## config.mk

```make
export PLATFORM = ihp-sg13g2
export DESIGN_NAME = ycr_pipe_sleep_ctrl
export DESIGN_NICKNAME = d
export VERILOG_FILES = /design/src/rtl/ycr_pipe_sleep_pkg.sv /design/src/rtl/ycr_pipe_sleep_ctrl.sv
export SDC_FILE = /design/constraint.sdc
export NUM_CORES = 1
export LEC_CHECK = 0
export ABC_AREA = 1
export CAP_MARGIN = 25
export CORE_AREA = 17 17 80 83
export CTS_CLUSTER_SIZE = 8
export DETAILED_ROUTE_END_ITERATION = 6
export DIE_AREA = 0 0 97 100
export DONT_BUFFER_PORTS = 1
export HOLD_SLACK_MARGIN = 0.06
export PLACE_DENSITY = 0.58
export SETUP_SLACK_MARGIN = 0.15
export SLEW_MARGIN = 20
export SYNTH_ARGS = -nofsm -noshare
export SYNTH_HDL_FRONTEND = slang
export SYNTH_SLANG_ARGS = --single-unit
```

## constraint.sdc

```tcl
create_clock -name clk -period 1 [get_ports clk]
set_clock_uncertainty 0.2 [all_clocks]
set_input_delay 0.05 -clock clk [delete_from_list [all_inputs] [get_ports clk]]
set_output_delay 0.05 -clock clk [all_outputs]
set_load 0.005 [all_outputs]
```

## src/rtl/ycr_pipe_sleep_pkg.sv

```systemverilog
// Shared definitions for the pipe-side sleep controller.
// Holds the WFI sequence state encoding and default timing constants.
package ycr_pipe_sleep_pkg;

  // WFI sequence states, 3-bit encoding
  typedef enum logic [2:0] {
    StRun      = 3'd0,
    StDrain    = 3'd1,
    StSleepReq = 3'd2,
    StSleep    = 3'd3,
    StWake     = 3'd4,
    StSettle   = 3'd5
  } sleep_state_e;

  // Max cycles waiting for the pipe to go idle before WFI degrades to NOP
  localparam int unsigned DrainTmoDefault = 64;
  // Settle cycles after the clock enable returns before releasing the stall
  localparam int unsigned WakeDlyDefault  = 2;

endpackage

```

## src/rtl/ycr_pipe_sleep_ctrl.sv

```systemverilog
// Pipe-side initiator of the clock-gating handshake.
// Runs the WFI sequence: stall, drain, request clock-off, wait for a wake
// event, request clock-on, settle, release. Runs on the always-on clock.
//
// Ports:
//   clk                      always-on core clock
//   rst_n                    synchronous active-low reset
//   wfi_req_i                1-cycle pulse, WFI reached commit
//   wfi_dis_i                WFI behaves as NOP
//   pipe_idle_i              no outstanding IMEM/DMEM transactions
//   irq_pend_i               enabled interrupt pending (level)
//   dbg_halt_req_i           debug halt request (level)
//   clkctl2pipe_clk_en_i     clock-enable feedback from clock controller
//   pipe2clkctl_sleep_req_o  clock disable request
//   pipe2clkctl_wake_req_o   clock enable request
//   wfi_stall_o              hold fetch/commit
//   wfi_sleep_o              status: pipe clock gated
//   wfi_done_o               1-cycle pulse, WFI retired
module ycr_pipe_sleep_ctrl
  import ycr_pipe_sleep_pkg::*;
#(
  parameter int unsigned DRAIN_TMO = DrainTmoDefault,
  parameter int unsigned WAKE_DLY  = WakeDlyDefault,
  parameter int unsigned CNT_W     = 8
) (
  input  logic clk,
  input  logic rst_n,
  input  logic wfi_req_i,
  input  logic wfi_dis_i,
  input  logic pipe_idle_i,
  input  logic irq_pend_i,
  input  logic dbg_halt_req_i,
  input  logic clkctl2pipe_clk_en_i,
  output logic pipe2clkctl_sleep_req_o,
  output logic pipe2clkctl_wake_req_o,
  output logic wfi_stall_o,
  output logic wfi_sleep_o,
  output logic wfi_done_o
);

  localparam logic [CNT_W-1:0] DrainLoad = CNT_W'(DRAIN_TMO);
  localparam logic [CNT_W-1:0] WakeLoad  = CNT_W'(WAKE_DLY);
  localparam logic [CNT_W-1:0] CntOne    = CNT_W'(1);

  sleep_state_e     state_q, state_d;
  logic [CNT_W-1:0] cnt_q, cnt_d;
  logic             done_d;
  logic             wake_evt;

  logic sleep_req_q, wake_req_q, stall_q, sleep_q, done_q;

  assign wake_evt = irq_pend_i | dbg_halt_req_i;

  always_comb begin
    state_d = state_q;
    done_d  = 1'b0;
    // Shared down-counter, saturating at zero
    cnt_d   = (cnt_q != '0) ? cnt_q - 1'b1 : cnt_q;

    unique case (state_q)
      StRun: begin
        if (wfi_req_i) begin
          if (wfi_dis_i || wake_evt) begin
            done_d = 1'b1;
          end else begin
            state_d = StDrain;
            cnt_d   = DrainLoad;
          end
        end
      end
      StDrain: begin
        // Wake beats idle; timeout retires the WFI as a NOP
        if (wake_evt) begin
          state_d = StRun;
          done_d  = 1'b1;
        end else if (pipe_idle_i) begin
          state_d = StSleepReq;
        end else if ((DRAIN_TMO != 0) && (cnt_q == CntOne)) begin
          state_d = StRun;
          done_d  = 1'b1;
        end
      end
      StSleepReq: begin
        if (wake_evt) begin
          state_d = StWake;
        end else if (!clkctl2pipe_clk_en_i) begin
          state_d = StSleep;
        end
      end
      StSleep: begin
        if (wake_evt) begin
          state_d = StWake;
        end
      end
      StWake: begin
        // Clock may still be on if the wake raced the sleep request
        if (clkctl2pipe_clk_en_i) begin
          if (WAKE_DLY == 0) begin
            state_d = StRun;
            done_d  = 1'b1;
          end else begin
            state_d = StSettle;
            cnt_d   = WakeLoad;
          end
        end
      end
      StSettle: begin
        if (cnt_q <= CntOne) begin
          state_d = StRun;
          done_d  = 1'b1;
        end
      end
      default: begin
        state_d = StRun;
      end
    endcase
  end

  always_ff @(posedge clk) begin
    if (!rst_n) begin
      state_q     <= StRun;
      cnt_q       <= '0;
      sleep_req_q <= 1'b0;
      wake_req_q  <= 1'b0;
      stall_q     <= 1'b0;
      sleep_q     <= 1'b0;
      done_q      <= 1'b0;
    end else begin
      state_q     <= state_d;
      cnt_q       <= cnt_d;
      // Outputs registered from the next state so they align with state_q
      sleep_req_q <= (state_d == StSleepReq) || (state_d == StSleep);
      wake_req_q  <= (state_d == StWake);
      stall_q     <= (state_d != StRun);
      sleep_q     <= (state_d == StSleep);
      done_q      <= done_d;
    end
  end

  assign pipe2clkctl_sleep_req_o = sleep_req_q;
  assign pipe2clkctl_wake_req_o  = wake_req_q;
  assign wfi_stall_o             = stall_q;
  assign wfi_sleep_o             = sleep_q;
  assign wfi_done_o              = done_q;

endmodule

```

### Word level (Yosys, flattened, before mapping)

Index checks and enable logic that the tools add are counted.

| storage, ports and cells | value |
|---|---|
| register bits | 16 |
| latch bits | 0 |
| memory bits (writable) | 0 |
| ROM bits | 0 |
| input bits | 8 |
| output and inout bits | 5 |
| logic and storage cells | 47 |
| memories | 0 |

| cells by class | value |
|---|---|
| add/subtract/negate cells | 1 |
| multipliers | 0 |
| divide/modulo/power cells | 0 |
| order comparisons | 1 |
| eq/ne operators | 9 |
| shifts and indexed selects | 0 |
| multiplexer cells | 23 |
| bitwise logic cells | 1 |
| reductions and logical operators | 5 |

Operators by type and width:

| cell | number |
|---|---|
| $mux 8 | 4 |
| $mux 3 | 10 |
| $pmux 3 s6 | 1 |
| $pmux 8 s2 | 1 |
| $eq 3x2->1 const B | 4 |
| $eq 3x3->1 const B | 3 |
| $eq 8x1->1 const B | 1 |
| $le 8x1->1 const B | 1 |
| $reduce_bool 8->1 | 1 |
| $sub 8x1->8 const B | 1 |
| $mux 1 | 6 |
| $eq 3x1->1 const B | 1 |
| $logic_not 3->1 | 1 |
| $pmux 1 s3 | 1 |
| $reduce_bool 3->1 | 1 |
| $logic_or 1x1->1 | 2 |
| $or 1x1->1 | 1 |

### Depth between registers and ports, before layout

Gate-level depths: netlist of the first run.

| depth | value |
|---|---|
| depth in word-level cells | 7 |
| gate-level depth with buffers | 10 |

### Worst setup path before layout of the first run

Ideal clock, no wire load.

| timing | value |
|---|---|
| kind | reg-to-reg |
| from | register cnt_q[0] |
| to | register stall_q, in the netlist wfi_stall_o |
| setup time | 0.119 ns |
| data arrival time | 0.805 ns |
| path slack | -0.124 ns |
| cell stages (with the launch flop) | 9 |
| path buffers | 0 |
| period minus slack after synthesis | 1.124 ns |
| cells stage by stage | dfrbpq_1 > nor2b_1 > nand2_1 > nor2_1 > nor2_1 > nor2_1 > nand3_1 > nand2_1 > nand2_1 |

| on the way | value |
|---|---|
| longest elaborated chain between the ends | 6 |
| elaborated cells on any way between the ends | 8 |
| classes of those cells | order compare (1); eq/ne (1); mux (5); reduce/logical (1) |

Ends and longest elaborated chain:

| element | line | RTL |
|---|---|---|
| from (decl) | ycr_pipe_sleep_ctrl.sv:46 | `logic [CNT_W-1:0] cnt_q, cnt_d;` |
| from (signal assigned) | ycr_pipe_sleep_ctrl.sv:130 | `cnt_q <= cnt_d;` |
| parallel branches: the longest is 4 deep, another holds $le 8x1->1 | - |  |
| $pmux 3 s6 (*) | ycr_pipe_sleep_ctrl.sv:60 | `unique case (state_q)` |
| $reduce_bool 3->1 (*) | ycr_pipe_sleep_ctrl.sv:134 | `stall_q <= (state_d != StRun);` |
| to (signal assigned) | ycr_pipe_sleep_ctrl.sv:134 |  |
| to (decl) | ycr_pipe_sleep_ctrl.sv:50 | `logic sleep_req_q, wake_req_q, stall_q, sleep_q, done_q;` |

Mark *: on every way between the ends.
A chain may end at the register's enable or synchronous reset.

### Final worst setup path of the first run

| timing | value |
|---|---|
| from | register cnt_q[0] |
| to | register cnt_q[2] |

| on the way | value |
|---|---|
| longest elaborated chain between the ends | 5 |
| elaborated cells on any way between the ends | 7 |
| classes of those cells | add/sub (1); mux (5); reduce/logical (1) |

Ends and longest elaborated chain:

| element | line | RTL |
|---|---|---|
| $sub 8x1->8 / $reduce_bool 8->1 (equally long branches) | ycr_pipe_sleep_ctrl.sv:58 | `cnt_d = (cnt_q != '0) ? cnt_q - 1'b1 : cnt_q;` |
| $mux 8 (*) | ycr_pipe_sleep_ctrl.sv:58 |  |
| $mux 8 | ycr_pipe_sleep_ctrl.sv:63 | `if (wfi_dis_i \|\| wake_evt) begin` |
| $mux 8 | ycr_pipe_sleep_ctrl.sv:62 | `if (wfi_req_i) begin` |
| $pmux 8 s2 (*) | ycr_pipe_sleep_ctrl.sv:60 |  |

Every way passes the cells marked *; elsewhere a longest branch is shown, timed or not.

==> impl_results.md, run 1 <==
* Status: finished with violations
* Violated checks: hold timing, setup timing
* Worst-path clk slew at roughly 0.05 ns
* DR WL/cell at 16.1 um
* First-pass GRT wire length at roughly 4900 um
* Layout Cells excl Fill at between 150 and 200
* Slew Viols, Final at 0
* Syn Std Cell Area at approximately 0.0014 mm2
* Period utilization at 1.23
* N_diodes at 0
* Synth cell types at 18
* Flop pwr share at 0.524
* # IOs at 13
* Initial Utilization at 0.381
* Top_reg_cell synth: dfrbpq_1
* F_max at about 0.81 GHz
* Vias in the first global route at 858
* Worst Max-Slew Pin Slew at 0.219 ns
* Reg2reg start: cnt_q[0]
* Synthesized area per cell at between 10 and 15 um2
* DRC viols at 0
* Fin crit period at ~1.2 ns
* Sequential cell area fraction in the yosys report at 0.511
* Setup crit end kind: register
* Total die area at slightly below 0.01 mm2
* Setup CP Type: register to register
* Beginning of the critical path: cnt_q[0]
* Post-route setup slack at -0.230 ns
* RSZ-0062 raised after global routing: true
* Overall Global Routing Usage at 0.0480
* WP data required at 0.86 ns
* Cell breakdown of the critical path: nor2_2 -> buf_1 -> buf_1 -> buf_2 -> buf_2 -> buf_1 -> buf_1 -> nand2b_1 -> buf_1 -> a21oi_2
* Sw frac at 0.265
* Register area at between 700 and 800 um2
* Fin util at 0.562
* Slowest cell on the critical path: dfrbpq_2
* CP max stage delay at approximately 0.2 ns
* WL final at approximately 2800 um
* DP HPWL at 2050 um
* First-iteration detailed-routing DRC count at 46
* Combinational power share at 0.341
* # port buffers at 0
* Post-synthesis register bit count at 15
* VDD IR max at 5.69 mV
* Post-Synthesis Cells at 103
* Total CTS buffers at 5
* Initial antenna violation count at 0
* Detail Route Antenna Nets at 0
* Pleak at 0.111 uW
* Overflow after GRT at 0
* Switching Power at approximately 490 uW
* Max-fanout violation count at 0
* Routability Congestion at 0.463
* Share of cells above drive strength 1 at 0.244
* P_int at between 1000 and 1500 uW
* TritonCTS clock tree: done
* Top cell by count, worst path: buf_1
* Site Rows at 16
* HP Class: input pin to register
* Clk pwr share at 0.135
* Buf/Inv on CP at 7
* CP Data Arrival Time at around 1.1 ns
* Hold wc startpoint: dbg_halt_req_i
* Area grow syn2layout at 47.6%
* Fin Hold WS at -0.0862 ns
* Fillers at between 200 and 250
* Count of final setup violators at 14
* Chip width at 97 um
* Startpoint Class: register
* Sinks on Clock Net at 15
* Placeable Area at between 0.003 and 0.004 mm2
* Max H-tree Level at 2
* N_taps at 0
* CP Max Fanout at 4
* Post-DR vias/cell at 4.72
* Final nets at between 150 and 200
* Chip Height at 100 um
* CTS root buffer: buf_2
* Routed vias at 831
* Max-cap violations at 0
* Final Hold Vio Count at 6
* Setup TNS at -1.73 ns
* Worst skew pair latency at 0.19 ns
* PwrDens at a little under 900 mW/mm2
* Slew margin rel. at 0.913
* Pre-Repair DR Iteration Count at 5
* Placed instance count at 151
* Yosys warnings at 1
* Clock Tree Buf Depth at 2
* Largest net degree at the start of global routing at 7
* Footprint of the multi-input gates at between 700 and 800 um2
* Crit-path leading delay family: buffers and inverters
[path summary, 6_finish.rpt]
check	endpoint	slack, ns	depth (start not counted)
worst max-delay path	cnt_q[2]	-0.23	10
worst min-delay path	wfi_sleep_o	-0.09	4
worst max register to register	cnt_q[2]	-0.23	10
worst min register to register	cnt_q[4]	0.14	2
[power by group through the flow]
stage               clock network (uW)  logic, uW  registers, uW
floorplan                            0        264            981
global placement                     0        448            978
detailed placement                   0        452            981
CTS                                261        552            967
global route                       293        722            974
finish                             250        630            968
[per-layer routing]
metal	wire, um	vias to the layer above	GRT usage
Metal1	-	469	-
Metal5	15	-	0
Metal2	1730	326	0.138
Metal4	72	6	0
Metal3	1010	30	0.0653
[synth_stat cells, types with 2 or more instances]
master / instances / area (um2)
nor2_2: 2 / 21.8
nor2_1: 16 / 116
a21oi_1: 9 / 81.6
o21ai_1: 3 / 27.2
nor2b_1: 2 / 18.1
nand2b_1: 3 / 27.2
nand3_1: 6 / 54.4
inv_1: 15 / 81.6
dfrbpq_1: 15 / 735
nor3_1: 8 / 72.6
nand2_1: 17 / 123
[worst min-delay path: stages]
cell	delay (ns)
nor2_1	0.06
nand2_2	0.05
buf_1	0.07
nor3_1	0.03
[per-stage QoR]
step	hold slack (ns)	worst slack [ns]	power, uW	area (um2)
floorplan	-0.0606	-0.116	1240	1570
global placement	-0.0478	-0.122	1430	1820
detailed placement	-0.0486	-0.142	1430	1820
CTS	-0.252	-0.141	1780	2050
global route	-0.0922	-0.301	1990	2120
finish	-0.0862	-0.230	1850	2120
[logic make-up after synthesis]
group | after synthesis | share of synthesized area
AO/OA/AOI/OAI | 13 | 0.0833
flip-flops | 15 | 0.511
XOR/XNOR | 1 | 0.0101
buffers and inverters | 15 | 0.0568
AND/OR/NAND/NOR | 58 | 0.333
other | 1 | 0.00505
[layout by cell type (no fill, tap or decap)]
cell type / synthesis / routed
a21oi_2: 0 / 4
nand2b_1: 3 / 3
and2_1: 1 / 1
xnor2_1: 1 / 1
dlygate4sd3_1: 0 / 3
nand2_1: 17 / 12
nor2b_1: 2 / 2
nor2b_2: 1 / 1
nor3_1: 8 / 5
a22oi_1: 1 / 1
nor2_1: 16 / 9
nand3_1: 6 / 6
buf_2: 0 / 11
nand3b_1: 1 / 1
dfrbpq_1: 15 / 10
dfrbpq_2: 0 / 5
nor2_2: 2 / 9
a21oi_1: 9 / 5
inv_1: 15 / 13
o21ai_1: 3 / 3
buf_4: 0 / 1
tiehi: 1 / 15
inv_2: 0 / 3
nor3_2: 0 / 3
nand2_2: 1 / 6
buf_1: 0 / 43
[state kept, by name (all words and copies together), names as in the netlist]
register and cells:
wfi_stall_o 1, wfi_sleep_o 1, wfi_done_o 1, cnt_q 8, pipe2clkctl_wake_req_o 1, state_q 3
[repair_timing]
item | 4_1_cts | 5_1_grt
hold buffers | 2 | 1
setup endpoints to repair | 15 | 15
pin swaps | 8 | 7
resized for setup | 11 | 13
setup buffers | 13 | 2
hold endpoints to repair | 15 | 15
[final cells by class]
| cell class | instances | area share |
|---|---|---|
| multi-input cells | 72 | 0.330 |
| clock buffers | 6 | 0.0248 |
| clock inverters | 1 | 0.00257 |
| flip-flops and latches | 15 | 0.351 |
| tie cells | 15 | 0.0513 |
| inverters | 15 | 0.0411 |
| repair buffers | 52 | 0.199 |
Note: power is estimated with default switching activity, not from simulation.
==> run 2: changes to the inputs <==
PLACE_DENSITY = 0.56   (was 0.58)
RECOVER_POWER = 50   (was not set)
clock period = 1.5 ns   (was 1 ns; I/O delays follow)
==> run 2 against run 1 <==
  * The run now ends clean
  * Total power fell by 42%
  * Sequential power fell by 33%
  * Register-to-register slack improved by 0.48 ns
  * Design area fell by 16%
  * Sequential share of layout area rose by 6.5 points
  * Worst setup slack improved by 0.45 ns
  * Via count fell by 17%
  * Highest routed layer is now Metal4
==> impl_results.md, run 2 (synthesized netlist as in run 1, its figures left out) <==
* Sinks on Clock Net at 15
* Routability Congestion at 0.511
* Initial Utilization at 0.381
* RSZ-0062 raised after global routing: false
* Final Hold Vio Count at 0
* Worst slack at placement at 0.230 ns
* Placeable Area at about 0.0038 mm2
* DR WL Metal3 at 941 um
* # IOs at 13
* Initial antenna violation count at 0
* Clock Tree Buf Depth at 2
* P_int at 810 uW
* N_taps at 0
* Routed vias at just under 700
* Final instance area at between 0.0015 and 0.002 mm2
* Flop pwr share at 0.613
* Max-cap violations at 0
* Total CTS buffers at 5
* Status: completed
* Setup CP Type: input pin to register
* CTS root buffer: buf_2
* DRC viols at 0
* TritonCTS clock tree: done
* HP Class: register to register
* CP Data Arrival Time at ~1.1 ns
* Chip Height at approximately 100 um
* First-pass GRT wire length at approximately 3800 um
* Max-fanout violation count at 0
* Area grow syn2layout at 23.6%
* WP data required at between 1 and 1.5 ns
* Pleak at about 0.13 uW
* Slew margin rel. at 0.928
* Setup TNS at 0 ns
* Combinational power share at 0.246
* Site Rows at 16
* Startpoint Class: input pin
* N_diodes at 0
* Post-route setup slack at between 0.2 and 0.25 ns
* Slew Viols, Final at 0
* CP Max Fanout at 5
* Worst Max-Slew Pin Slew at between 0.15 and 0.2 ns
* F_max at just under 0.8 GHz
* VDD IR max at 3.22 mV
* Switching Power at 253 uW
* Period utilization at 0.852
* Chip width at 97 um
* DR WL/cell at approximately 17 um
* Final nets at 147
* Setup crit end kind: register
* Fin Hold WS at 0.0908 ns
* Biggest regs: cnt_q x8, state_q x3
* Max H-tree Level at 2
* Vias in the first global route at 669
* Count of final setup violators at 0
* Share of cells above drive strength 1 at 0.0942
* Fin crit period at around 1.3 ns
* Routed wl Metal4 at between 70 and 80 um
* PwrDens at between 500 and 600 mW/mm2
* Worst skew pair latency at between 0.15 and 0.2 ns
* Post-DR vias/cell at about 5
* WL final at between 2000 and 2500 um
* Overflow after GRT at 0
* Total die area at 0.00970 mm2
* Most frequent cells in the layout: 17 x nand2_1, 16 x inv_1, 15 x nor2_1, 15 x tiehi, 13 x dfrbpq_1
* Largest net degree at the start of global routing at 7
* DP Area at 0.00154 mm2
* Worst-path clk slew at 0.05 ns
* Commonest non-fill, non-tap cell in the layout: nand2_1
* DP HPWL at between 1500 and 2000 um
* First-iteration detailed-routing DRC count at between 40 and 50
* Clk pwr share at 0.141
* # port buffers at 0
* Total Power at 1060 uW
* Metal2 Wirelength at between 1000 and 1500 um
* Detail Route Antenna Nets at 0
* Overall Global Routing Usage at 0.0384
* Largest Register: cnt_q
* Max FFs per register at 8
* Pre-Repair DR Iteration Count at 4
* Sw frac at 0.238
==> run 2: cell count changes in the layout (fill, tap and decap cells not counted), moves of 4 or more <==
| cell | change |
|---|---|
| dlygate4sd3_1 | +4 |
| nor2_2 | -6 |
| a21oi_1 | +4 |
| nor2_1 | +6 |
| nand2_1 | +5 |
| nand2_2 | -5 |
| buf_1 | -36 |
| buf_2 | -6 |
| a21oi_2 | -4 |
==> run 2: what timing repair did <==
action | 4_1_cts | 5_1_grt
setup buffers | 0 | 8
endpoints found under the setup margin | 0 | 7
hold endpoints to repair | 15 | 0
hold buffers | 7 | 0
gates resized for setup | 0 | 5
==> run 2: final timing paths <==
kind                    from  endpoint  slack (ns)  depth (start not counted)
hold / removal      cnt_q[0]  cnt_q[0]        0.09                          1
hold reg to reg     cnt_q[0]  cnt_q[0]        0.09                          1
setup reg to reg  state_q[1]  cnt_q[4]        0.25                          9
setup / recovery  irq_pend_i  cnt_q[4]        0.22                          8
==> run 2: final cells by class <==
| type | instances | area, um2 |
|---|---|---|
| Sequential cell | 15 | 738 |
| Multi-Input combinational cell | 72 | 617 |
| Fill cell | 243 | 2000 |
| Clock inverter | 1 | 5.44 |
| Clock buffer | 5 | 45.4 |
| Inverter | 15 | 81.6 |
| Tie cell | 15 | 109 |
| Timing Repair Buffer | 15 | 180 |
==> run 2: power by group through the flow <==
stage	Combinational (uW)	Clock, uW	Sequential (uW)
final	261	150	652
after CTS	216	158	649
after global routing	303	178	657
after global placement	205	0	655
after floorplan	171	0	649
after detailed placement	202	0	656
==> run 2: worst max-delay path, cell delays in order <==
cell           delay, ns
dlygate4sd3_1       0.39
nor3_1              0.18
nand3_1             0.10
buf_1               0.12
nand2b_1            0.06
nand3b_1            0.08
buf_4               0.11
a21oi_1             0.03
==> run 2: metal layers <==
layer,up-vias,global-route usage,share of wire
Metal5,-,0,0
Metal4,0,0,0.032
Metal3,19,0.0581,0.41
Metal1,391,-,-
Metal2,281,0.102,0.55
==> run 2: metrics by stage <==
step / utilization / std cells
5_1_grt: 0.471 / 138
2_1_floorplan: - / 117
3_3_place_gp: 0.408 / 117
6_report: 0.471 / 138
4_1_cts: 0.451 / 130
3_5_place_dp: 0.408 / 117
